This run uses the ASAP7 PDK with modified .lib files. The gates' delay, capacitance and power values were changed, so the results differ from those of the original ASAP7. The other PDK files (.lef, .gds, wire RC) are unchanged.

===== src/rtl/pc_pkg.sv =====
// Shared types and constants for the program-counter unit: FSM states,
// branch condition codes and the mask that clears bit 0 of a JALR target.
package pc_pkg;

  typedef enum logic [1:0] {
    BOOT = 2'd0,
    RUN  = 2'd1,
    TRAP = 2'd2
  } state_t;

  localparam logic [2:0] BEQ  = 3'b000;
  localparam logic [2:0] BNE  = 3'b001;
  localparam logic [2:0] BLT  = 3'b100;
  localparam logic [2:0] BGE  = 3'b101;
  localparam logic [2:0] BLTU = 3'b110;
  localparam logic [2:0] BGEU = 3'b111;

  localparam logic [63:0] JALR_LSB_MASK = ~64'd1;

endpackage


===== src/rtl/pc_target_gen.sv =====
// Combinational next-PC candidates: link value, selected transfer target,
// taken decision and misalignment of that target.
module pc_target_gen
  import pc_pkg::*;
#(
  parameter int ADDR_W = 8
) (
  input  logic [ADDR_W-1:0] pc,
  input  logic              branch,
  input  logic [2:0]        br_funct3,
  input  logic              zero,
  input  logic              lt,
  input  logic              ltu,
  input  logic              jal,
  input  logic              jalr,
  input  logic [63:0]       imm,
  input  logic [63:0]       rs1_val,
  output logic [ADDR_W-1:0] pc_plus4,
  output logic [ADDR_W-1:0] target,
  output logic              taken,
  output logic              target_misaligned
);

  logic [63:0] pc_wide;
  logic [63:0] seq_sum;
  logic [63:0] rel_sum;
  logic [63:0] jalr_sum;
  logic        cond_true;

  // Sums are formed at full 64-bit width and truncated, so they wrap mod 2^ADDR_W
  assign pc_wide  = 64'(pc);
  assign seq_sum  = pc_wide + 64'd4;
  assign rel_sum  = pc_wide + (imm << 1);
  assign jalr_sum = (rs1_val + imm) & JALR_LSB_MASK;

  always_comb begin
    cond_true = 1'b0;
    case (br_funct3)
      BEQ:     cond_true = zero;
      BNE:     cond_true = ~zero;
      BLT:     cond_true = lt;
      BGE:     cond_true = ~lt;
      BLTU:    cond_true = ltu;
      BGEU:    cond_true = ~ltu;
      default: cond_true = 1'b0;
    endcase
  end

  // JAL and branches share the pc-relative target; JALR overrides both
  assign pc_plus4          = seq_sum[ADDR_W-1:0];
  assign target            = jalr ? jalr_sum[ADDR_W-1:0] : rel_sum[ADDR_W-1:0];
  assign taken             = jalr | jal | (branch & cond_true);
  assign target_misaligned = taken & (target[1:0] != 2'b00);

  generate
    if (ADDR_W < 64) begin : g_trunc
      logic unused_hi;
      assign unused_hi = ^{seq_sum[63:ADDR_W], rel_sum[63:ADDR_W], jalr_sum[63:ADDR_W]};
    end
  endgenerate

endmodule


===== src/rtl/pc_next_unit.sv =====
// Program-counter unit: holds the PC, issues fetch requests with a
// valid/ready handshake and traps on misaligned control-transfer targets.
module pc_next_unit
  import pc_pkg::*;
#(
  parameter int                ADDR_W   = 8,
  parameter logic [ADDR_W-1:0] RESET_PC = '0,
  parameter logic [ADDR_W-1:0] TRAP_PC  = 'h80
) (
  input  logic              clk,
  input  logic              rst_n,
  input  logic              stall,
  input  logic              fetch_ready,
  output logic              fetch_valid,
  output logic [ADDR_W-1:0] pc,
  output logic [ADDR_W-1:0] pc_plus4,
  input  logic              branch,
  input  logic [2:0]        br_funct3,
  input  logic              zero,
  input  logic              lt,
  input  logic              ltu,
  input  logic              jal,
  input  logic              jalr,
  input  logic [63:0]       imm,
  input  logic [63:0]       rs1_val,
  input  logic              trap_clear,
  output logic              redirect,
  output logic              misaligned
);

  state_t            state;
  state_t            state_next;
  logic [ADDR_W-1:0] target;
  logic              taken;
  logic              target_misaligned;
  logic              advance;

  pc_target_gen #(.ADDR_W(ADDR_W)) u_target_gen (
    .pc                (pc),
    .branch            (branch),
    .br_funct3         (br_funct3),
    .zero              (zero),
    .lt                (lt),
    .ltu               (ltu),
    .jal               (jal),
    .jalr              (jalr),
    .imm               (imm),
    .rs1_val           (rs1_val),
    .pc_plus4          (pc_plus4),
    .target            (target),
    .taken             (taken),
    .target_misaligned (target_misaligned)
  );

  assign advance = (state == RUN) & fetch_ready & ~stall;

  always_ff @(posedge clk or negedge rst_n) begin
    if (!rst_n) state <= BOOT;
    else        state <= state_next;
  end

  always_comb begin
    state_next = state;
    case (state)
      BOOT:    state_next = RUN;
      RUN:     if (advance && target_misaligned) state_next = TRAP;
      TRAP:    if (trap_clear) state_next = RUN;
      default: state_next = BOOT;
    endcase
  end

  always_comb begin
    fetch_valid = (state == RUN);
    misaligned  = (state == TRAP);
  end

  // A misaligned transfer leaves pc untouched so the faulting instruction stays visible
  always_ff @(posedge clk or negedge rst_n) begin
    if (!rst_n) begin
      pc       <= RESET_PC;
      redirect <= 1'b0;
    end else begin
      redirect <= advance & taken & ~target_misaligned;
      if (advance) begin
        if (!taken)                 pc <= pc_plus4;
        else if (!target_misaligned) pc <= target;
      end else if (state == TRAP && trap_clear) begin
        pc <= TRAP_PC;
      end
    end
  end

endmodule


===== config.mk =====
export PLATFORM = asap7
export DESIGN_NAME = pc_next_unit
export DESIGN_NICKNAME = d
export VERILOG_FILES = /design/src/rtl/pc_pkg.sv /design/src/rtl/pc_target_gen.sv /design/src/rtl/pc_next_unit.sv
export SDC_FILE = /design/constraint.sdc
export NUM_CORES = 1
export LEC_CHECK = 0
export ABC_AREA = 0
export BC_NLDM_LIB_FILES = /design/modified/asap7sc7p5t_AO_RVT_FF_nldm_211120.lib /design/modified/asap7sc7p5t_INVBUF_RVT_FF_nldm_220122.lib /design/modified/asap7sc7p5t_OA_RVT_FF_nldm_211120.lib /design/modified/asap7sc7p5t_SIMPLE_RVT_FF_nldm_211120.lib /design/modified/asap7sc7p5t_SEQ_RVT_FF_nldm_220123.lib
export CAP_MARGIN = 5
export CORE_UTILIZATION = 50
export CORNER = BC
export CTS_CLUSTER_DIAMETER = 10
export CTS_CLUSTER_SIZE = 30
export DETAILED_ROUTE_END_ITERATION = 8
export DONT_BUFFER_PORTS = 1
export GPL_ROUTABILITY_DRIVEN = 1
export PLACE_DENSITY = 0.73
export SLEW_MARGIN = 20
export SYNTH_ARGS = -nofsm -noshare
export SYNTH_HDL_FRONTEND = slang
export SYNTH_SLANG_ARGS = --single-unit

===== constraint.sdc =====
# times in ps, capacitances in fF
create_clock -name clk -period 240 [get_ports clk]
set_clock_uncertainty 20 [all_clocks]
set_input_delay 0 -clock clk [delete_from_list [all_inputs] [get_ports clk]]
set_output_delay 0 -clock clk [all_outputs]
set_load 5 [all_outputs]

===== asap7_excerpts/config.mk =====
# Excerpt of asap7/config.mk
# The design's config.mk overrides what is set with ?=.
export DONT_USE_CELLS          = *x1p*_ASAP7* *xp*_ASAP7*
export DONT_USE_CELLS          += SDF* ICG*
export IO_PLACER_H             ?= M4
export IO_PLACER_V             ?= M5
export MIN_ROUTING_LAYER       ?= M2
export MIN_CLK_ROUTING_LAYER   ?= M4
export MAX_ROUTING_LAYER       ?= M7

===== asap7_excerpts/tech.lef =====
# Excerpt of asap7/lef/asap7_tech_1x_201209.lef
LAYER M2
  TYPE ROUTING ;
  DIRECTION HORIZONTAL ;
  WIDTH 0.018 ;
  PITCH 0.045 0.036 ;
END M2
LAYER M3
  TYPE ROUTING ;
  DIRECTION VERTICAL ;
  PITCH 0.036 ;
  WIDTH 0.018 ;
END M3
LAYER M4
  TYPE ROUTING ;
  DIRECTION HORIZONTAL ;
  PITCH 0.048 ;
  WIDTH 0.024 ;
END M4
LAYER M5
  TYPE ROUTING ;
  DIRECTION VERTICAL ;
  PITCH 0.048 ;
  WIDTH 0.024 ;
END M5
LAYER M6
  TYPE ROUTING ;
  DIRECTION HORIZONTAL ;
  PITCH 0.064 ;
  WIDTH 0.032 ;
END M6
LAYER M7
  TYPE ROUTING ;
  DIRECTION VERTICAL ;
  PITCH 0.064 ;
  WIDTH 0.032 ;
  TYPE ROUTING ;
  DIRECTION VERTICAL ;
END M7
# Excerpt of asap7/lef/asap7sc7p5t_28_R_1x_220121a.lef
SITE asap7sc7p5t
  CLASS CORE ;
  SIZE 0.054 BY 0.270 ;
END asap7sc7p5t

===== asap7_excerpts/setRC.tcl =====
# Excerpt of asap7/setRC.tcl
# kohm/um and fF/um, for estimates until the routed wires are extracted.
set_layer_rc -layer M2 -resistance 4.62311E-02 -capacitance 1.84542E-01
set_layer_rc -layer M3 -resistance 3.63251E-02 -capacitance 1.53955E-01
set_layer_rc -layer M4 -resistance 2.03083E-02 -capacitance 1.89434E-01
set_layer_rc -layer M5 -resistance 1.93005E-02 -capacitance 1.71593E-01
set_layer_rc -layer M6 -resistance 1.18619E-02 -capacitance 1.76146E-01
set_layer_rc -layer M7 -resistance 1.25311E-02 -capacitance 1.47030E-01
set_wire_rc -signal -resistance 3.23151E-02 -capacitance 1.73323E-01
set_wire_rc -clock -resistance 5.13971E-02 -capacitance 1.44549E-01

===== asap7_excerpts/modified/cells.lib =====
/* modified .lib: these are not the original PDK's values */
/* Excerpt of the modified library that the flow read. Cells: for some kinds of gate, the type with
   the most instances after synthesis of run 1. It also covers part of the worst setup path after
   layout of run 1. Delay tables are given for some arcs of that path, cut to the rows and columns
   near its slews and loads. Of an arc's conditions, only those that set its delay on the path are
   kept. The other tables are samples, cut to their first index points. All files have the units and
   conditions of the first. Other cells, attributes and tables are omitted. */
/* /design/modified/asap7sc7p5t_AO_RVT_FF_nldm_211120.lib (modified) */
library (asap7sc7p5t_AO_RVT_FF_nldm_211120) {
  delay_model : table_lookup;
  capacitive_load_unit (1,ff);
  leakage_power_unit : "1pW";
  time_unit : "1ps";
  voltage_unit : "1V";
  nom_voltage : 0.77;
  lu_table_template (delay_template_7x7_x1) {
    variable_1 : input_net_transition;
    variable_2 : total_output_net_capacitance;
  }
  cell (AO211x2_ASAP7_75t_R) {
    area : 0.23328;
    pin (Y) {
      direction : output;
      function : "(A1 * A2) + (B) + (C)";
      max_capacitance : 92.16;
      timing () {
        related_pin : "B";
        timing_sense : positive_unate;
        timing_type : combinational;
        when : "(A1 * !A2 * !C)";
        cell_rise (delay_template_7x7_x1) {
          index_1 ("5, 10");
          index_2 ("1.44, 2.88");
          values ( \
            "11.2836, 12.9432", \
            "12.1989, 13.8549" \
          );
        }
      }
    }
    pin (A1) {
      direction : input;
      capacitance : 1.16888;
    }
    pin (A2) {
      direction : input;
      capacitance : 1.10762;
    }
    pin (B) {
      direction : input;
      capacitance : 1.05743;
    }
    pin (C) {
      direction : input;
      capacitance : 1.10456;
    }
  }
  cell (AO21x1_ASAP7_75t_R) {
    area : 0.08748;
    leakage_power () {
      value : 85.2957;
    }
    pin (Y) {
      direction : output;
      function : "(A1 * A2) + (B)";
      max_capacitance : 46.08;
    }
    pin (A1) {
      direction : input;
      capacitance : 0.725409;
    }
    pin (A2) {
      direction : input;
      capacitance : 0.741982;
    }
    pin (B) {
      direction : input;
      capacitance : 0.742322;
    }
  }
}
/* /design/modified/asap7sc7p5t_INVBUF_RVT_FF_nldm_220122.lib (modified) */
library (asap7sc7p5t_INVBUF_RVT_FF_nldm_211120) {
  lu_table_template (delay_template_7x7_x1) {
    variable_1 : input_net_transition;
    variable_2 : total_output_net_capacitance;
  }
  cell (BUFx2_ASAP7_75t_R) {
    area : 0.0729;
    leakage_power () {
      value : 171.348;
    }
    pin (Y) {
      direction : output;
      function : "A";
      max_capacitance : 92.16;
      timing () {
        related_pin : "A";
        timing_sense : positive_unate;
        timing_type : combinational;
        cell_rise (delay_template_7x7_x1) {
          index_1 ("5, 10, 20");
          index_2 ("1.44, 2.88");
          values ( \
            "9.23976, 10.905", \
            "10.35, 12.011", \
            "12.3175, 13.9681" \
          );
        }
      }
    }
    pin (A) {
      direction : input;
      capacitance : 0.55396;
    }
  }
  cell (INVx1_ASAP7_75t_R) {
    area : 0.04374;
    leakage_power () {
      value : 39.1394;
    }
    pin (Y) {
      direction : output;
      function : "!A";
      max_capacitance : 46.08;
    }
    pin (A) {
      direction : input;
      capacitance : 0.683716;
    }
  }
  cell (INVx2_ASAP7_75t_R) {
    area : 0.05832;
    pin (Y) {
      direction : output;
      function : "!A";
      max_capacitance : 92.16;
      timing () {
        related_pin : "A";
        timing_sense : negative_unate;
        timing_type : combinational;
        cell_fall (delay_template_7x7_x1) {
          index_1 ("5, 10, 20, 40");
          index_2 ("11.52, 23.04");
          values ( \
            "14.8424, 26.9474", \
            "16.2837, 28.384", \
            "19.1194, 31.27", \
            "24.5559, 37.1764" \
          );
        }
      }
    }
    pin (A) {
      direction : input;
      capacitance : 1.32045;
    }
  }
}
/* /design/modified/asap7sc7p5t_OA_RVT_FF_nldm_211120.lib (modified) */
library (asap7sc7p5t_OA_RVT_FF_nldm_211120) {
  lu_table_template (delay_template_7x7_x1) {
    variable_1 : input_net_transition;
    variable_2 : total_output_net_capacitance;
  }
  cell (OA21x2_ASAP7_75t_R) {
    area : 0.10206;
    leakage_power () {
      value : 178.773;
    }
    pin (Y) {
      direction : output;
      function : "(A1 * B) + (A2 * B)";
      max_capacitance : 92.16;
    }
    pin (A1) {
      direction : input;
      capacitance : 0.593623;
    }
    pin (A2) {
      direction : input;
      capacitance : 0.62255;
    }
    pin (B) {
      direction : input;
      capacitance : 0.610868;
    }
  }
  cell (OA222x2_ASAP7_75t_R) {
    area : 0.17496;
    pin (Y) {
      direction : output;
      function : "(A1 * B1 * C1) + (A1 * B1 * C2) + (A1 * B2 * C1) + (A1 * B2 * C2) + (A2 * B1 * C1) + (A2 * B1 * C2) + (A2 * B2 * C1) + (A2 * B2 * C2)";
      max_capacitance : 92.16;
      timing () {
        related_pin : "A1";
        timing_sense : positive_unate;
        timing_type : combinational;
        when : "(!A2 * !B1 * B2 * !C1 * C2)";
        cell_rise (delay_template_7x7_x1) {
          index_1 ("5, 10");
          index_2 ("1.44, 2.88, 5.76");
          values ( \
            "18.5212, 20.8806, 24.7508", \
            "19.4728, 21.8255, 25.6986" \
          );
        }
      }
    }
    pin (A1) {
      direction : input;
      capacitance : 0.626734;
    }
    pin (A2) {
      direction : input;
      capacitance : 0.584987;
    }
    pin (B1) {
      direction : input;
      capacitance : 0.583803;
    }
    pin (B2) {
      direction : input;
      capacitance : 0.540077;
    }
    pin (C1) {
      direction : input;
      capacitance : 0.587172;
    }
    pin (C2) {
      direction : input;
      capacitance : 0.555119;
    }
  }
}
/* /design/modified/asap7sc7p5t_SIMPLE_RVT_FF_nldm_211120.lib (modified) */
library (asap7sc7p5t_SIMPLE_RVT_FF_nldm_250407) {
  lu_table_template (delay_template_7x7) {
    variable_1 : input_net_transition;
    variable_2 : total_output_net_capacitance;
  }
  power_lut_template (power_template_7x7) {
    variable_1 : input_transition_time;
    variable_2 : total_output_net_capacitance;
  }
  cell (AND2x2_ASAP7_75t_R) {
    area : 0.08748;
    cell_leakage_power : 98.7007;
    leakage_power () {
      value : 98.7007;
    }
    pin (Y) {
      direction : output;
      function : "(A * B)";
      max_capacitance : 92.16;
      timing () {
        related_pin : "B";
        timing_sense : positive_unate;
        timing_type : combinational;
        cell_rise (delay_template_7x7) {
          index_1 ("5, 10");
          index_2 ("1.44, 2.88");
          values ( \
            "10.9145, 12.798", \
            "12.0055, 13.8809" \
          );
        }
      }
    }
    pin (A) {
      direction : input;
      capacitance : 0.610769;
    }
    pin (B) {
      direction : input;
      capacitance : 0.623172;
    }
  }
  cell (FAx1_ASAP7_75t_R) {
    area : 0.20412;
    pin (CON) {
      direction : output;
      function : "(!A * !B) + (!A * !CI) + (!B * !CI)";
      max_capacitance : 46.08;
      timing () {
        related_pin : "CI";
        timing_sense : negative_unate;
        timing_type : combinational;
        when : "(!A * B)";
        cell_rise (delay_template_7x7) {
          index_1 ("5, 10");
          index_2 ("1.44, 2.88");
          values ( \
            "11.9763, 17.2005", \
            "12.9772, 18.2388" \
          );
        }
      }
    }
    pin (SN) {
      direction : output;
      function : "(A * B * !CI) + (A * !B * CI) + (!A * B * CI) + (!A * !B * !CI)";
      max_capacitance : 46.08;
    }
    pin (A) {
      direction : input;
      capacitance : 2.16588;
    }
    pin (B) {
      direction : input;
      capacitance : 2.3765;
    }
    pin (CI) {
      direction : input;
      capacitance : 1.75037;
    }
  }
  cell (MAJx2_ASAP7_75t_R) {
    area : 0.13122;
    cell_leakage_power : 227.699;
    leakage_power () {
      value : 227.699;
    }
    pin (Y) {
      direction : output;
      function : "(A * B) + (A * C) + (B * C)";
      max_capacitance : 92.16;
    }
    pin (A) {
      direction : input;
      capacitance : 0.699694;
    }
    pin (B) {
      direction : input;
      capacitance : 1.32574;
    }
    pin (C) {
      direction : input;
      capacitance : 1.14168;
    }
  }
  cell (NAND2x1_ASAP7_75t_R) {
    area : 0.08748;
    cell_leakage_power : 150.427;
    leakage_power () {
      value : 150.427;
    }
    pin (Y) {
      direction : output;
      function : "(!A) + (!B)";
      max_capacitance : 46.08;
      timing () {
        related_pin : "A";
        timing_sense : negative_unate;
        timing_type : combinational;
        cell_rise (delay_template_7x7) {
          index_1 ("5, 10");
          index_2 ("0.72, 1.44, 2.88");
          values ( \
            "6.51415, 8.19605, 11.4654", \
            "7.89094, 9.58289, 12.8745" \
          );
        }
      }
      internal_power () {
        related_pin : "B";
        rise_power (power_template_7x7) {
          index_1 ("5, 10");
          index_2 ("0.72, 1.44");
          values ( \
            "0.261582, 0.285994", \
            "0.238578, 0.259758" \
          );
        }
      }
    }
    pin (A) {
      direction : input;
      capacitance : 1.25162;
    }
    pin (B) {
      direction : input;
      capacitance : 1.25344;
    }
  }
  cell (NOR2x1_ASAP7_75t_R) {
    area : 0.08748;
    cell_leakage_power : 60.0935;
    leakage_power () {
      value : 60.0935;
    }
    pin (Y) {
      direction : output;
      function : "(!A * !B)";
      max_capacitance : 46.08;
      timing () {
        related_pin : "A";
        timing_sense : negative_unate;
        timing_type : combinational;
        cell_rise (delay_template_7x7) {
          index_1 ("5, 10");
          index_2 ("0.72, 1.44, 2.88");
          values ( \
            "6.17799, 7.89804, 11.2622", \
            "7.28769, 9.06264, 12.4437" \
          );
        }
      }
    }
    pin (A) {
      direction : input;
      capacitance : 1.07855;
    }
    pin (B) {
      direction : input;
      capacitance : 1.09315;
    }
  }
  cell (OR2x2_ASAP7_75t_R) {
    area : 0.08748;
    cell_leakage_power : 136.703;
    leakage_power () {
      value : 136.703;
    }
    pin (Y) {
      direction : output;
      function : "(A) + (B)";
      max_capacitance : 92.16;
      timing () {
        related_pin : "A";
        timing_sense : positive_unate;
        timing_type : combinational;
        cell_rise (delay_template_7x7) {
          index_1 ("5, 10, 20");
          index_2 ("1.44, 2.88, 5.76");
          values ( \
            "8.71306, 10.1498, 12.6826", \
            "9.66508, 11.0981, 13.6356", \
            "11.4594, 12.8924, 15.4231" \
          );
        }
      }
    }
    pin (A) {
      direction : input;
      capacitance : 0.688943;
    }
    pin (B) {
      direction : input;
      capacitance : 0.68645;
    }
  }
  cell (TIEHIx1_ASAP7_75t_R) {
    area : 0.04374;
    cell_leakage_power : 1.27997;
    leakage_power () {
      value : 1.27997;
    }
    pin (H) {
      direction : output;
      function : "1";
    }
  }
  cell (XNOR2x2_ASAP7_75t_R) {
    area : 0.16038;
    cell_leakage_power : 186.782;
    leakage_power () {
      value : 186.782;
    }
    pin (Y) {
      direction : output;
      function : "(A * B) + (!A * !B)";
      max_capacitance : 92.16;
      timing () {
        related_pin : "A";
        timing_sense : non_unate;
        timing_type : combinational;
        cell_rise (delay_template_7x7) {
          index_1 ("5, 10, 20");
          index_2 ("1.44, 2.88");
          values ( \
            "12.6485, 14.0316", \
            "13.3533, 14.7397", \
            "14.5869, 15.9715" \
          );
        }
      }
      internal_power () {
        related_pin : "B";
        rise_power (power_template_7x7) {
          index_1 ("5, 10");
          index_2 ("1.44, 2.88, 5.76");
          values ( \
            "0.845632, 0.858977, 0.870302", \
            "0.837553, 0.8501, 0.862118" \
          );
        }
      }
    }
    pin (A) {
      direction : input;
      capacitance : 1.03895;
    }
    pin (B) {
      direction : input;
      capacitance : 0.973766;
    }
  }
}
/* /design/modified/asap7sc7p5t_SEQ_RVT_FF_nldm_220123.lib (modified) */
library (asap7sc7p5t_SEQ_RVT_FF_nldm_220123) {
  lu_table_template (delay_template_7x7) {
    variable_1 : input_net_transition;
    variable_2 : total_output_net_capacitance;
  }
  power_lut_template (passive_power_template_7x1) {
    variable_1 : input_transition_time;
  }
  cell (DFFASRHQNx1_ASAP7_75t_R) {
    area : 0.37908;
    leakage_power () {
      value : 345.115;
    }
    pin (QN) {
      direction : output;
      function : "IQN";
      max_capacitance : 46.08;
      timing () {
        related_pin : "CLK";
        timing_sense : non_unate;
        timing_type : rising_edge;
        cell_rise (delay_template_7x7) {
          index_1 ("10, 20, 40");
          index_2 ("1.44, 2.88");
          values ( \
            "28.9807, 33.005", \
            "30.8493, 34.8734", \
            "33.5588, 37.5839" \
          );
        }
      }
    }
    pin (CLK) {
      direction : input;
      capacitance : 0.488057;
      internal_power () {
        when : "(!D * !RESETN * !SETN * !QN)";
        rise_power (passive_power_template_7x1) {
          index_1 ("5, 10");
          values ( \
            "0.22746, 0.224169" \
          );
        }
      }
    }
    pin (D) {
      direction : input;
      capacitance : 0.604726;
    }
    pin (RESETN) {
      direction : input;
      capacitance : 0.778822;
    }
    pin (SETN) {
      direction : input;
      capacitance : 1.12953;
    }
    ff (IQN,IQNN) {
      clear : "!SETN";
      clocked_on : "CLK";
      next_state : "!D";
      preset : "!RESETN";
    }
  }
}

The following results are with the modified .lib, not the original.
## After elaboration in Yosys (flattened, before gate mapping)

Index checks and enable logic that the tools add are counted.

| word-level totals | value |
|---|---|
| word-level logic and storage cells | 46 |
| bits of input ports | 142 |
| register bits | 11 |
| output and inout bits | 19 |

| cells by class | value |
|---|---|
| eq/ne operators | 10 |
| bitwise logic cells | 13 |
| mux-type cells | 9 |
| reduce and logical (&&, ||, !) cells | 8 |
| add/sub/neg operators | 3 |

Operators with widths:

| kind | number |
|---|---|
| two-way mux 8 bit | 5 |
| adder 8 bit | 2 |
| equality test 3 bit, second input constant | 4 |
| adder 8 x 3 -> 8 bit, second input constant | 1 |
| AND 1 bit | 6 |
| case mux 1 bit (6 select lines) | 1 |
| case mux 2 bit (3 select lines) | 1 |
| inverter 1 bit | 5 |
| two-way mux 2 bit | 2 |
| AND reduction 2 bit | 2 |
| nonzero test 2 bit | 2 |
| equality test 3 x 1 -> 1 bit, second input constant | 1 |
| logical NOT 3 bit | 1 |
| != test 3 bit, second input constant | 1 |
| equality test 2 x 1 -> 1 bit, second input constant | 1 |
| equality test 2 bit, second input constant | 1 |
| logical AND 1 bit | 2 |
| logical NOT 2 bit | 1 |
| != test 2 x 1 -> 1 bit, second input constant | 1 |
| != test 2 bit, second input constant | 1 |
| OR 1 bit | 2 |

## Depth between registers and ports, before layout

Gate-level depths: netlist of run 1.

| depth | value |
|---|---|
| depth in word-level cells | 8 |
| depth in mapped cells | 9 |
| mapped depth without buffers | 9 |

## Cells and area by module

From an unflattened synthesis of run 1, not the netlist that was laid out.

| unflattened totals | value |
|---|---|
| cells, all modules | 183 |
| area, all modules | 23.066 um^2 |

By module, submodules not included:

| module | seq. area each (um^2) | area each (um^2) | cells each | instances |
|---|---|---|---|---|
| pc_target_gen | 0.000 | 12.845 | 109 | 1 |
| pc_next_unit | 4.170 | 10.221 | 74 | 1 |

## Worst setup path after synthesis of run 1

No wires, ideal clock.

| path | value |
|---|---|
| kind | register to register |
| start | reg pc[2] |
| end | reg pc[7] |
| stages on the path, launching flop included | 10 |
| library setup time | 10.1 ps |
| required time | 209.9 ps |
| clock period less this slack | 184.9 ps |
| path buffers | 1 |
| data arrival time | 154.9 ps |
| path slack | 55.1 ps |
| cell sequence | DFFASRHQNx1 > BUFx6f > INVx4 > FAx1 > MAJx2 > OA222x2 > XNOR2x2 > AND2x2 > AO211x2 > AO32x1 |

| on the way | value |
|---|---|
| longest elaborated chain between the ends | 5 |
| elaborated cells on any way between the ends | 6 |
| those cells by class | add/sub (2); mux (4) |

Ends and longest elaborated chain:

| element | RTL line | RTL |
|---|---|---|
| from (decl) | pc_next_unit.sv:15 | `output logic [ADDR_W-1:0] pc,` |
| from (signal assigned) | pc_next_unit.sv:85 | `if (!taken) pc <= pc_plus4;` |
| from (signal assigned) | pc_next_unit.sv:86 | `else if (!target_misaligned) pc <= target;` |
| adder 8 bit | pc_target_gen.sv:33 | `assign rel_sum = pc_wide + (imm << 1);` |
| two-way mux 8 bit | pc_target_gen.sv:51 | `assign target = jalr ? jalr_sum[ADDR_W-1:0] : rel_sum[ADDR_W-1:0];` |
| two-way mux 8 bit | pc_next_unit.sv:86 |  |
| two-way mux 8 bit (*) | pc_next_unit.sv:85 |  |
| two-way mux 8 bit (*) | pc_next_unit.sv:84 | `if (advance) begin` |

Every way passes the cells marked *; elsewhere a longest branch is shown, timed or not. The select of a mux whose other input is x is not followed.
A chain may end at the register's enable or synchronous reset.

## Final worst setup path of run 1

| path | value |
|---|---|
| start | reg pc[1] |
| end | reg pc[7] |

| on the way | value |
|---|---|
| longest elaborated chain between the ends | 6 |
| elaborated cells on any way between the ends | 10 |
| those cells by class | add/sub (2); eq/ne (1); mux (4); bitwise (1); reduce/logical (2) |

Ends and longest elaborated chain:

| element | RTL line | RTL |
|---|---|---|
| adder 8 bit | pc_target_gen.sv:33 |  |
| two-way mux 8 bit | pc_target_gen.sv:51 |  |
| nonzero test 2 bit | pc_target_gen.sv:53 | `assign target_misaligned = taken & (target[1:0] != 2'b00);` |
| AND 1 bit | pc_target_gen.sv:53 |  |
| != test 3 bit (no source line) | - |  |
| AND reduction 2 bit (no source line) | - |  |

Several ways; a longest one is shown, not always the timed one. The select of a mux whose other input is x is not followed.

## Use of the excerpt's cells after synthesis of run 1

Instances and area:

| library cell | number | total area (um^2) |
|---|---|---|
| XNOR2x2 | 16 | 2.566 |
| INVx1 | 14 | 0.612 |
| NAND2x1 | 13 | 1.137 |
| AND2x2 | 12 | 1.050 |
| DFFASRHQNx1 | 11 | 4.170 |
| AO21x1 | 11 | 0.962 |
| OA21x2 | 10 | 1.021 |
| OR2x2 | 7 | 0.612 |
| MAJx2 | 6 | 0.787 |
| BUFx2 | 5 | 0.364 |
| INVx2 | 4 | 0.233 |
| AO211x2 | 2 | 0.467 |
| FAx1 | 2 | 0.408 |
| NOR2x1 | 2 | 0.175 |
| OA222x2 | 1 | 0.175 |
| TIEHIx1 | 1 | 0.044 |
| other types (24) | 61 | 7.873 |
| all cells | 178 | 22.657 |

## Slew, load and delay along the final worst setup path of run 1

Extracted parasitics: loads include the wires, and delays are computed at the effective capacitance, not at the whole load.

| start of the path | value |
|---|---|
| kind | register to register |
| launch clock arrival | 21.5 ps |

Arcs:

| library cell | arc | edge in and out | input wire delay (ps) | input slew (ps) | fanout | load capacitance (fF) | arc delay (ps) |
|---|---|---|---|---|---|---|---|
| DFFASRHQNx1 | CLK->QN | rise->rise | 0.0 | 12.7 | 2 | 2.79 | 33.1 |
| INVx2 | A->Y | rise->fall | 0.4 | 18.8 | 5 | 12.34 | 19.0 |
| AND2x2 | A->Y | fall->fall | 0.7 | 32.1 | 1 | 1.80 | 17.6 |
| FAx1 | CI->CON | fall->rise | 0.1 | 6.7 | 2 | 2.44 | 15.9 |
| MAJx2 | C->Y | rise->rise | 0.3 | 29.5 | 2 | 2.32 | 15.8 |
| OA222x2 | A1->Y | rise->rise | 0.4 | 9.0 | 1 | 1.34 | 19.1 |
| XNOR2x2 | A->Y | rise->rise | 0.2 | 8.3 | 1 | 0.85 | 12.5 |
| AND2x2 | B->Y | rise->rise | 0.1 | 4.3 | 1 | 1.10 | 10.3 |
| AO211x2 | B->Y | rise->rise | 0.1 | 6.0 | 1 | 0.98 | 10.9 |
| AO32x1 | B1->Y | rise->rise | 0.2 | 5.4 | 1 | 0.70 | 10.9 |
| BUFx2 | A->Y | rise->rise | 0.1 | 6.3 | 1 | 0.69 | 8.6 |

| end of the path | value |
|---|---|
| data arrival time | 197.8 ps |
| required time | 231.7 ps |
| path slack | 33.9 ps |

The following results are with the modified .lib, not the original.
==> results of run 1 <==
-- kinds of logic (layout without fill, tap and decap cells) --
logic type | Yosys count | count (layout) | synth area share [%]
AOI/OAI and AO/OA | 54 | 54 | 29.0
xor gates and xnor gates | 27 | 27 | 19.1
adders and majority gates | 8 | 8 | 5.28
buffers and inverters | 31 | 75 | 9.46
DFF | 11 | 11 | 18.4
other | 1 | 11 | 0.193
and+or+nand+nor | 46 | 46 | 18.5
-- tightest hold or removal path: stages --
cell     delay [ps]
NAND2x1           5
AO32x1           14
NOR2x1           10
AO32x1           13
BUFx2             8
-- how the worst max path moves through the flow --
stage / from / cells past startpoint / slack, ps / end
after global placement: pc[1]$_DFFE_PN0P_ / 9 / 48 / pc[7]$_DFFE_PN0P_
after detailed placement: pc[1]$_DFFE_PN0P_ / 9 / 46 / pc[7]$_DFFE_PN0P_
final: pc[1]$_DFFE_PN0P_ / 10 / 34 / pc[7]$_DFFE_PN0P_
after CTS: pc[1]$_DFFE_PN0P_ / 10 / 35 / pc[7]$_DFFE_PN0P_
after global routing: pc[1]$_DFFE_PN0P_ / 10 / 27 / pc[7]$_DFFE_PN0P_
after floorplan: pc[2]$_DFFE_PN0P_ / 9 / 55 / pc[7]$_DFFE_PN0P_
-- stage by stage --
stage / setup slack [ps] / power [W] / instance area, µm² / cells / utilization [%]
after floorplan: 55.1 / 0.000355 / 23.1 / 188 / -
after global placement: 48.2 / 0.000359 / 23.5 / 227 / 54.3
after detailed placement: 45.6 / 0.000366 / 23.5 / 227 / 54.3
after CTS: 34.8 / 0.000437 / 27.4 / 280 / 63.1
after global routing: 27.3 / 0.000451 / 27.4 / 280 / 63.1
final: 33.9 / 0.000437 / 27.4 / 280 / 63.1
-- layer usage --
layer,part of all wire [%],routed length [µm]
M2,33,169
M3,51,259
M4,9.7,49
M5,5.5,28
M6,0,0
M7,0,0
-- final cells by class --
| type | count | area, µm² |
|---|---|---|
| fill | 243 | 16.0 |
| inverter | 20 | 1.02 |
| tie | 11 | 0.481 |
| timing repair buffer | 51 | 3.75 |
| tap | 48 | 1.40 |
| clock inverter | 1 | 0.0583 |
| multi-input combinational | 135 | 16.3 |
| sequential | 11 | 4.17 |
| clock buffer | 3 | 0.219 |
-- cell usage after synthesis (3+ instances only) --
cell type and instances:
AND2x2 12, AND3x1 3, AO21x1 11, AO22x1 4
AO32x1 4, BUFx2 5, BUFx6f 4, DFFASRHQNx1 11
INVx1 14, INVx2 4, MAJx2 6, NAND2x1 13
OA211x2 4, OA21x2 10, OAI21x1 4, OR2x2 7
OR3x1 5, XNOR2x2 16, XOR2x2 11
-- registers in the layout, indices dropped and copies added (netlist names) --
signal    count
pc            8
redirect      1
state         2
-- report_power, final --
part	switching [W]	leakage, nW	internal [W]
registers	0.0000277	2.18	0.0000500
logic	0.000177	22.5	0.000145
clock network	0.0000256	0.296	0.0000123
total	0.000230	24.9	0.000207
-- repair_timing --
item / CTS / global route
endpoints found under the hold margin: 22 / 0
setup buffers: 0 / 0
hold buffers: 49 / 0
==> impl_results.md, run 1 <==
* Status: finished clean
* Post-synth top area share at a little under a fifth
* Nets at 377
* GR Layer Usage M2 at 15.5%
* Die Y at 8.73 µm
* Final GP Congestion at 0.505
* Worst setup SP type: register
* Hold Crit Endpoint: pc[7]$_DFFE_PN0P_
* Via density per instance at 6.50
* Port Buffers at 0
* Syn-to-layout area delta at 20.9%
* # rows at 24
* Drt initial violations at 33
* Synth cell types at 40
* Crit. End Element: register
* Dpl hpwl at 397 µm
* Clk root buf: BUFx2
* Worst-Skew Late Latency at roughly 22 ps
* Routed via count at 1,820
* # IOs at 161
* Htree depth at 1
* Worst path most repeated cell: AND2x2
* TritonCTS clock tree: done
* Worst-margin pin slew at roughly 50 ps
* Final hold slack at 1.39 ps
* Drt first pass iters at 3
* M4 Use GR at around 4.1%
* Share of cells above drive strength 1 at 59.5%
* RSZ-0062 raised after global routing: no
* TNS Setup at 0 ps
* Drt wl/cell at between 1.5 and 2 µm
* Top FF cell, synth: DFFASRHQNx1
* Remaining antenna violation count after routing at 0
* Grt ovf at 0
* Peak per-stage delay on the critical path at 33 ps
* GR Util M3 at 18.2%
* CTS Buffer Depth at 2
* First-pass GRT wire length at 824 µm
* WP buf/inv at 2
* Reg-to-reg endpoint: pc[7]$_DFFE_PN0P_
* Worst Reg2Reg Path Length in Cells at 10
* Worst Hold Depth at 5
* PD cells at 15,900 mW/mm²
* Most common cell after layout, fill and taps aside: BUFx2
* Seq/Total Area, Yosys at 18.4%
* Die X at around 8.7 µm
* Ys Warns at 1
* Most frequent cells in the layout: 52 x BUFx2, 16 x XNOR2x2, 14 x INVx1, 13 x NAND2x1, 12 x AND2x2
* Synth area leader: DFFASRHQNx1
* Clk sinks at 11
* Diode count at 0
* VDD IR-drop max at approximately 4.2 mV
* CP Class: reg2reg
* Avg Cell Area, Syn at between 0.1 and 0.15 µm²
* Final setup fails at 0
* Static leakage at roughly 25 nW
* Final Slew Violations at 0
* Crit-path max FO at 5
* Max-cap viol count at 0
* Vias in the first global route at ~1,900
* Critical path arrival at 198 ps
* Gr usage total at 8.38%
* Initial Util at 52.2%
* Slew headroom at 84.5%
* Top delay family on crit path: compound AO/OA/AOI/OAI gates
* Area contributors post-synth: DFFASRHQNx1 18%, XNOR2x2 11%, XOR2x2 7.8%
* Min-Delay Path Class: in2reg
* Fin crit share at 85.9%
* Die area at 76.2 µm²
* Drt total wl at 507 µm
* Critical path cell sequence: INVx2 > AND2x2 > FAx1 > MAJx2 > OA222x2 > XNOR2x2 > AND2x2 > AO211x2 > AO32x1 > BUFx2
* Final Hold Viols at 0
* Post-CTS sizing at 0
* R2R setup slack at 34 ps
* DRC viols at 0
* Hold path start: br_funct3[2]
* Crit-path slowest cell: DFFASRHQNx1
* F_max at 4850 MHz
* Post-Synthesis Cells at 178
* Core area at 43.4 µm²
* Number of CTS-inserted buffers at 3
* Post-route minimum period at 206 ps
* #FFs+latches synth at 11
* CTS clk-pin slew, worst paths at ~13 ps
* Async set or reset register ratio after synthesis at 100%
* Largest net degree at the start of global routing at 11
* Global route hottest layer: M3
* Post-Syn Area at around 23 µm²
* Reg-to-Reg Start: pc[1]$_DFFE_PN0P_
* Required time worst endpoint at 232 ps
No activity file was read; power rests on OpenSTA's default activity.
==> run 2: changes to the inputs <==
--- a/config.mk
+++ b/config.mk
@@ -8,14 +8,14 @@
 export ABC_AREA = 0
 export BC_NLDM_LIB_FILES = /design/modified/asap7sc7p5t_AO_RVT_FF_nldm_211120.lib /design/modified/asap7sc7p5t_INVBUF_RVT_FF_nldm_220122.lib /design/modified/asap7sc7p5t_OA_RVT_FF_nldm_211120.lib /design/modified/asap7sc7p5t_SIMPLE_RVT_FF_nldm_211120.lib /design/modified/asap7sc7p5t_SEQ_RVT_FF_nldm_220123.lib
 export CAP_MARGIN = 5
-export CORE_UTILIZATION = 50
+export CORE_UTILIZATION = 40
 export CORNER = BC
 export CTS_CLUSTER_DIAMETER = 10
 export CTS_CLUSTER_SIZE = 30
 export DETAILED_ROUTE_END_ITERATION = 8
 export DONT_BUFFER_PORTS = 1
 export GPL_ROUTABILITY_DRIVEN = 1
-export PLACE_DENSITY = 0.73
+export PLACE_DENSITY = 0.62
 export SLEW_MARGIN = 20
 export SYNTH_ARGS = -nofsm -noshare
 export SYNTH_HDL_FRONTEND = slang
==> constraint.sdc (replaced) <==
# times in ps, capacitances in fF
create_clock -name clk -period 215 [get_ports clk]
set_clock_uncertainty 20 [all_clocks]
set_input_delay 0 -clock clk [delete_from_list [all_inputs] [get_ports clk]]
set_output_delay 0 -clock clk [all_outputs]
set_load 5 [all_outputs]
The following results are with the modified .lib, not the original.
==> run 2 against run 1 <==
Against the previous run: wire length down 2.4%; final cell count up 4.6%; non-clock buffer count up 7; flip-flop and latch count unchanged; global-route usage down 1.6 points; combinational power up 13%; total power up 13%; sequential power up 12%; die area up 19%; count of clock-buffer cells in the layout up 1; worst setup slack worse by 14 ps; largest cell class unchanged.
==> impl_results.md, run 2 (synthesized netlist as in run 1, its figures left out) <==
* Status: finished clean
* Most common cell after layout, fill and taps aside: BUFx2
* # IOs at 161 (unchanged)
* Worst Hold Depth at 5 (unchanged)
* Largest register by flop count: pc
* Remaining antenna violation count after routing at 0 (unchanged)
* CTS Buffer Depth at 2 (unchanged)
* Final Hold Viols at 0 (unchanged)
* Syn-to-layout area delta at 24.1%
* Core area at 54.3 µm² (+25%)
* Largest net degree at the start of global routing at 11 (unchanged)
* Final hold slack at 1.69 ps (+0.302 ps)
* PD cells at 17,500 mW/mm² (+9.9%)
* VDD IR-drop max at 4.02 mV (-4.0%)
* Worst Reg2Reg Path Length in Cells at 11 (+1)
* Hold Crit Endpoint: pc[7]$_DFFE_PN0P_
* Required time worst endpoint at 206 ps (-25 ps)
* Crit-path max FO at 4 (-1)
* Max-cap viol count at 0 (unchanged)
* First-pass GRT wire length at 799 µm (-3.0%)
* CTS clk-pin slew, worst paths at 11 ps (about the same)
* Final Slew Violations at 0 (unchanged)
* Min-Delay Path Class: in2reg
* Crit. End Element: register
* Number of flip-flops in the largest register at 8 (unchanged)
* Die Y at 9.53 µm (+9.1%)
* CP Class: reg2reg
* Die X at 9.53 µm (+9.1%)
* Initial Util at 41.7% (-11 points)
* # rows at 27 (+13%)
* Port Buffers at 0 (unchanged)
* Dpl hpwl at 388 µm (-2.1%)
* Clk sinks at 11 (unchanged)
* Reg-to-reg endpoint: pc[6]$_DFFE_PN0P_
* Biggest regs: pc: 8 flops, state: 2 flops, redirect: 1 flops
* Worst-Skew Late Latency at 21 ps (about the same)
* Vias in the first global route at 1,812 (-3.2%)
* Number of CTS-inserted buffers at 3 (unchanged)
* Grt ovf at 0 (unchanged)
* TNS Setup at 0 ps (unchanged)
* Most frequent cells in the layout: 58 x BUFx2, 16 x XNOR2x2, 14 x INVx1, 13 x NAND2x1, 12 x AND2x2
* Total power at 0.000493 W (+13%)
* Final setup fails at 0 (unchanged)
* F_max at 5140 MHz (+5.9%)
* Post-CTS Setup Bufs at 0 (unchanged)
* Reg-to-Reg Start: pc[1]$_DFFE_PN0P_
* Drt total wl at 495 µm (-2.4%)
* Worst setup SP type: register
* Post-route minimum period at 195 ps (-11.4 ps)
* Die area at 90.7 µm² (+19%)
* Final GP Congestion at 0.502 (-0.67%)
* DRC viols at 0 (unchanged)
* Clk root buf: BUFx2
* Drt wl/cell at 1.69 µm (-6.7%)
* Static leakage at 25.9 nW (+4.0%)
* Gr usage total at 6.78% (-1.6 points)
* Fin crit share at 90.5% (+4.7 points)
* Htree depth at 1 (unchanged)
* Drt initial violations at 13 (-61%)
* Slew headroom at 86.0% (+1.5 points)
* Fillers at 294 (+21%)
* R2R setup slack at 20 ps (-14 ps)
* Hold path start: fetch_ready
* Nets at 384 (+1.9%)
* Drt first pass iters at 3 (unchanged)
* Via density per instance at 6.26 (-3.7%)
* Diode count at 0 (unchanged)
* Critical path arrival at 186 ps (-12 ps)
* Share of cells above drive strength 1 at 60.7% (+1.2 points)
* RSZ-0062 raised after global routing: no
* TritonCTS clock tree: done
* Routed via count at 1,834 (+0.77%)
* Worst-margin pin slew at 44.8 ps (-4.75 ps)
## run 2: cell count changes in the layout (fill, tap and decap cells not counted)
| cell | before | now |
|---|---|---|
| BUFx2 | 52 | 58 |
| BUFx3 | 2 | 4 |
| INVx2 | 5 | 4 |
## run 2: through the flow
step,setup slack [ps],cells,area (µm²),utilization [%]
final,20.3,293,28.1,51.8
after global routing,17.3,293,28.1,51.8
after CTS,21.2,293,28.1,51.8
after detailed placement,41.7,235,23.9,44.0
after global placement,41.4,235,23.9,44.0
after floorplan,30.1,188,23.1,-
## run 2: final cells by class
type	instances	area, µm²	share of cell area, %
inverter	20	1.02	3.63
tap	54	1.57	5.60
timing repair buffer	58	4.29	15.2
multi-input combinational	135	16.3	58.0
clock buffer	4	0.292	1.04
sequential	11	4.17	14.8
tie	11	0.481	1.71
## run 2: routing by layer
metal	global-route usage, %	routed length, µm	vias to the layer above
M1	-	-	716
M5	1.68	19	0
M3	14.9	242	104
M6	0	0	0
M7	0	0	-
M2	13.6	179	992
M4	2.48	54	22
## run 2: worst max path at each step
stage                           start                 to  slack [ps]  depth (start not counted)
floorplan           pc[2]$_DFFE_PN0P_  pc[7]$_DFFE_PN0P_          30                          9
global placement    pc[1]$_DFFE_PN0P_  pc[7]$_DFFE_PN0P_          41                          9
detailed placement  pc[1]$_DFFE_PN0P_  pc[7]$_DFFE_PN0P_          42                          9
CTS                 pc[1]$_DFFE_PN0P_  pc[6]$_DFFE_PN0P_          21                         11
global route        pc[1]$_DFFE_PN0P_  pc[6]$_DFFE_PN0P_          17                         11
finish              pc[1]$_DFFE_PN0P_  pc[6]$_DFFE_PN0P_          20                         11
## run 2: timing repair
action                                 4_1_cts  5_1_grt
endpoints found under the hold margin       22        0
hold buffers                                54        0
setup endpoints to repair                    0        0
gates resized for setup                      0        0
## run 2: power breakdown
part / internal (W) / switching [W] / leakage (nW) / total (W)
clock: 0.0000166 / 0.0000253 / 0.343 / 0.0000420
combinational: 0.000166 / 0.000198 / 23.4 / 0.000364
sequential: 0.0000559 / 0.0000308 / 2.18 / 0.0000867
## run 2: worst max-delay path, stage by stage (launching register included)
cell	delay [ps]
DFFASRHQNx1	33
INVx2	6
BUFx3	15
AO22x1	14
AO22x2	14
OA211x2	22
NOR3x1	7
BUFx2	10
OA31x2	14
BUFx2	8
OA211x2	13
BUFx2	9
==> run 3: changes to the inputs <==
--- a/config.mk
+++ b/config.mk
@@ -15,7 +15,6 @@
 export DETAILED_ROUTE_END_ITERATION = 8
 export DONT_BUFFER_PORTS = 1
 export GPL_ROUTABILITY_DRIVEN = 1
-export PLACE_DENSITY = 0.62
 export SLEW_MARGIN = 20
 export SYNTH_ARGS = -nofsm -noshare
 export SYNTH_HDL_FRONTEND = slang
The following results are with the modified .lib, not the original.
==> run 3 against run 2 <==
Against the previous run: critical path depth did not move; via count is 0.76% higher; final cell count down 0.34%; clock power is 1% higher; critical endpoint unchanged; largest cell class unchanged; largest power group unchanged; highest routed layer unchanged.
==> impl_results.md, run 3 (synthesized netlist as in run 1, its figures left out) <==
* First-pass GRT wire length at 802 µm (+0.38%)
* Nets at 383 (-0.26%)
* Crit-path max FO at 4 (unchanged)
* Routed via count at 1,848 (+0.76%)
* Post-CTS Setup Bufs at 0 (unchanged)
* Required time worst endpoint at 206 ps (about the same)
* Crit. End Element: register
* R2R setup slack at 18 ps (-3 ps)
* Worst-margin pin slew at 43.4 ps (-1.44 ps)
* Number of CTS-inserted buffers at 3 (unchanged)
* # rows at 27 (unchanged)
* Final setup margin at 17.7 ps (-2.66 ps)
* Htree depth at 1 (unchanged)
* Worst path depth at 11 (unchanged)
* VDD IR-drop max at 4.66 mV (+16%)
* Drt wl/cell at 1.72 µm (+1.6%)
* Diode count at 0 (unchanged)
* Static leakage at 26.0 nW (+0.12%)
* Dpl hpwl at 388 µm (-0.13%)
* CTS clk-pin slew, worst paths at 13 ps (+2 ps)
* Final setup fails at 0 (unchanged)
* Biggest regs: pc: 8 flops, state: 2 flops, redirect: 1 flops
* Most common cell after layout, fill and taps aside: BUFx2
* Max-cap viol count at 0 (unchanged)
* Post-route minimum period at 197 ps (+2.66 ps)
* Finished Cell Area at 28.0 µm² (-0.31%)
* Drt total wl at 501 µm (+1.2%)
* Status: finished clean
* Worst slack, placed at 40.7 ps (-0.999 ps)
* TritonCTS clock tree: done
* Via density per instance at 6.33 (+1.1%)
* CP Class: reg2reg
* Remaining antenna violation count after routing at 0 (unchanged)
* Placed inst area at 23.9 µm² (unchanged)
* Share of cells above drive strength 1 at 60.5% (-0.17 points)
* F_max at 5070 MHz (-1.3%)
* Core area at 54.3 µm² (unchanged)
* Critical path arrival at 189 ps (+3 ps)
* PD cells at 17,500 mW/mm² (about the same)
* Initial Util at 41.7% (unchanged)
* Drt first pass iters at 3 (unchanged)
* Hold Crit Endpoint: pc[7]$_DFFE_PN0P_
* Fillers at 320 (+8.8%)
* TNS Setup at 0 ps (unchanged)
* Gr usage total at 6.81% (+0.033 points)
* Worst-Skew Late Latency at 22 ps (about the same)
* # IOs at 161 (unchanged)
* Largest register by flop count: pc
* Worst Reg2Reg Path Length in Cells at 11 (unchanged)
* Reg-to-Reg Start: pc[1]$_DFFE_PN0P_
* Crit-path slowest cell: DFFASRHQNx1
* Most frequent cells in the layout: 56 x BUFx2, 16 x XNOR2x2, 14 x INVx1, 13 x NAND2x1, 12 x AND2x2
* Grt ovf at 0 (unchanged)
* Clk sinks at 11 (unchanged)
* CTS Buffer Depth at 2 (unchanged)
* Die area at 90.7 µm² (unchanged)
* Final Slew Violations at 0 (unchanged)
* Worst setup SP type: register
* Final non-filler cell total at 292 (-0.34%)
* WP buf/inv at 5 (unchanged)
* Critical path cell sequence: INVx2 > BUFx3 > AO22x1 > AO22x2 > OA211x2 > NOR3x1 > BUFx2 > OA31x2 > BUFx2 > OA211x2 > BUFx2
* DRC viols at 0 (unchanged)
* Fin crit share at 91.8% (+1.2 points)
* Final GP Congestion at 0.506 (+0.78%)
* Slew headroom at 86.4% (+0.45 points)
* Syn-to-layout area delta at 23.7%
* Port Buffers at 0 (unchanged)
* Finished Core Util at 51.6% (-0.16 points)
* Largest net degree at the start of global routing at 11 (unchanged)
* Min-Delay Path Class: in2reg
* Worst Hold Depth at 5 (unchanged)
* Final Hold Viols at 0 (unchanged)
* Hold path start: fetch_ready
* Top delay family on crit path: compound AO/OA/AOI/OAI gates
* Die X at 9.53 µm (unchanged)
* Drt initial violations at 22 (+9)
* Number of flip-flops in the largest register at 8 (unchanged)
* Die Y at 9.53 µm (unchanged)
* CP startpoint: pc[1]$_DFFE_PN0P_
* RSZ-0062 raised after global routing: no
* Clk root buf: BUFx2
* Peak per-stage delay on the critical path at 33 ps (about the same)
* Reg-to-reg endpoint: pc[6]$_DFFE_PN0P_
* Worst path most repeated cell: BUFx2
* Placed cell count at 235 (unchanged)
* Vias in the first global route at 1,861 (+2.7%)
run 3: cell count changes in the layout (fill, tap and decap cells not counted), sizes merged:
cell  change
INV       +1
BUF       -2
run 3: power by group:
part / internal [W] / switching, W / total [W]
clock network: 0.0000138 / 0.0000286 / 0.0000424
logic: 0.000166 / 0.000196 / 0.000362
registers: 0.0000558 / 0.0000307 / 0.0000865
run 3: metrics by stage:
step | total power, W | hold WS [ps]
after floorplan | 0.000397 | -31.7
after global placement | 0.000405 | -31.4
after detailed placement | 0.000408 | -31.3
after CTS | 0.000492 | 0.288
after global routing | 0.000508 | 0.950
final | 0.000491 | 0.360
run 3: routing by layer:
metal	vias up	GRT usage, %	wire, µm
M1	714	-	-
M2	997	12.9	170
M3	110	15.1	252
M4	27	3.54	56
M5	0	1.15	22
M6	0	0	0
M7	-	0	0
run 3: worst max path at each step:
stage / endpoint / slack, ps
2_1_floorplan: pc[7]$_DFFE_PN0P_ / 30
6_report: pc[6]$_DFFE_PN0P_ / 18
3_5_place_dp: pc[7]$_DFFE_PN0P_ / 41
3_3_place_gp: pc[7]$_DFFE_PN0P_ / 42
4_1_cts: pc[6]$_DFFE_PN0P_ / 19
5_1_grt: pc[6]$_DFFE_PN0P_ / 15
run 3: final cells by class:
class	instances	area, µm²	area share (%)
Timing Repair Buffer	57	4.21	15.0
Multi-Input combinational cell	135	16.3	58.1
Clock buffer	3	0.219	0.780
Inverter	20	1.02	3.64
Tap cell	54	1.57	5.62
Tie cell	11	0.481	1.72
Clock inverter	1	0.0583	0.208
Sequential cell	11	4.17	14.9
run 3: worst reg2reg max path: cells and delay by family, from the launching register on:
kind | cells | stage delay [ps]
simple gates | 1 | 7
compound gates | 5 | 77
flops | 1 | 33
buf+inv | 5 | 49
run 3: repair_timing:
| action | in CTS | in global routing |
|---|---|---|
| hold endpoints to repair | 22 | 0 |
| hold buffers | 53 | 0 |
| gates resized for setup | 0 | 0 |
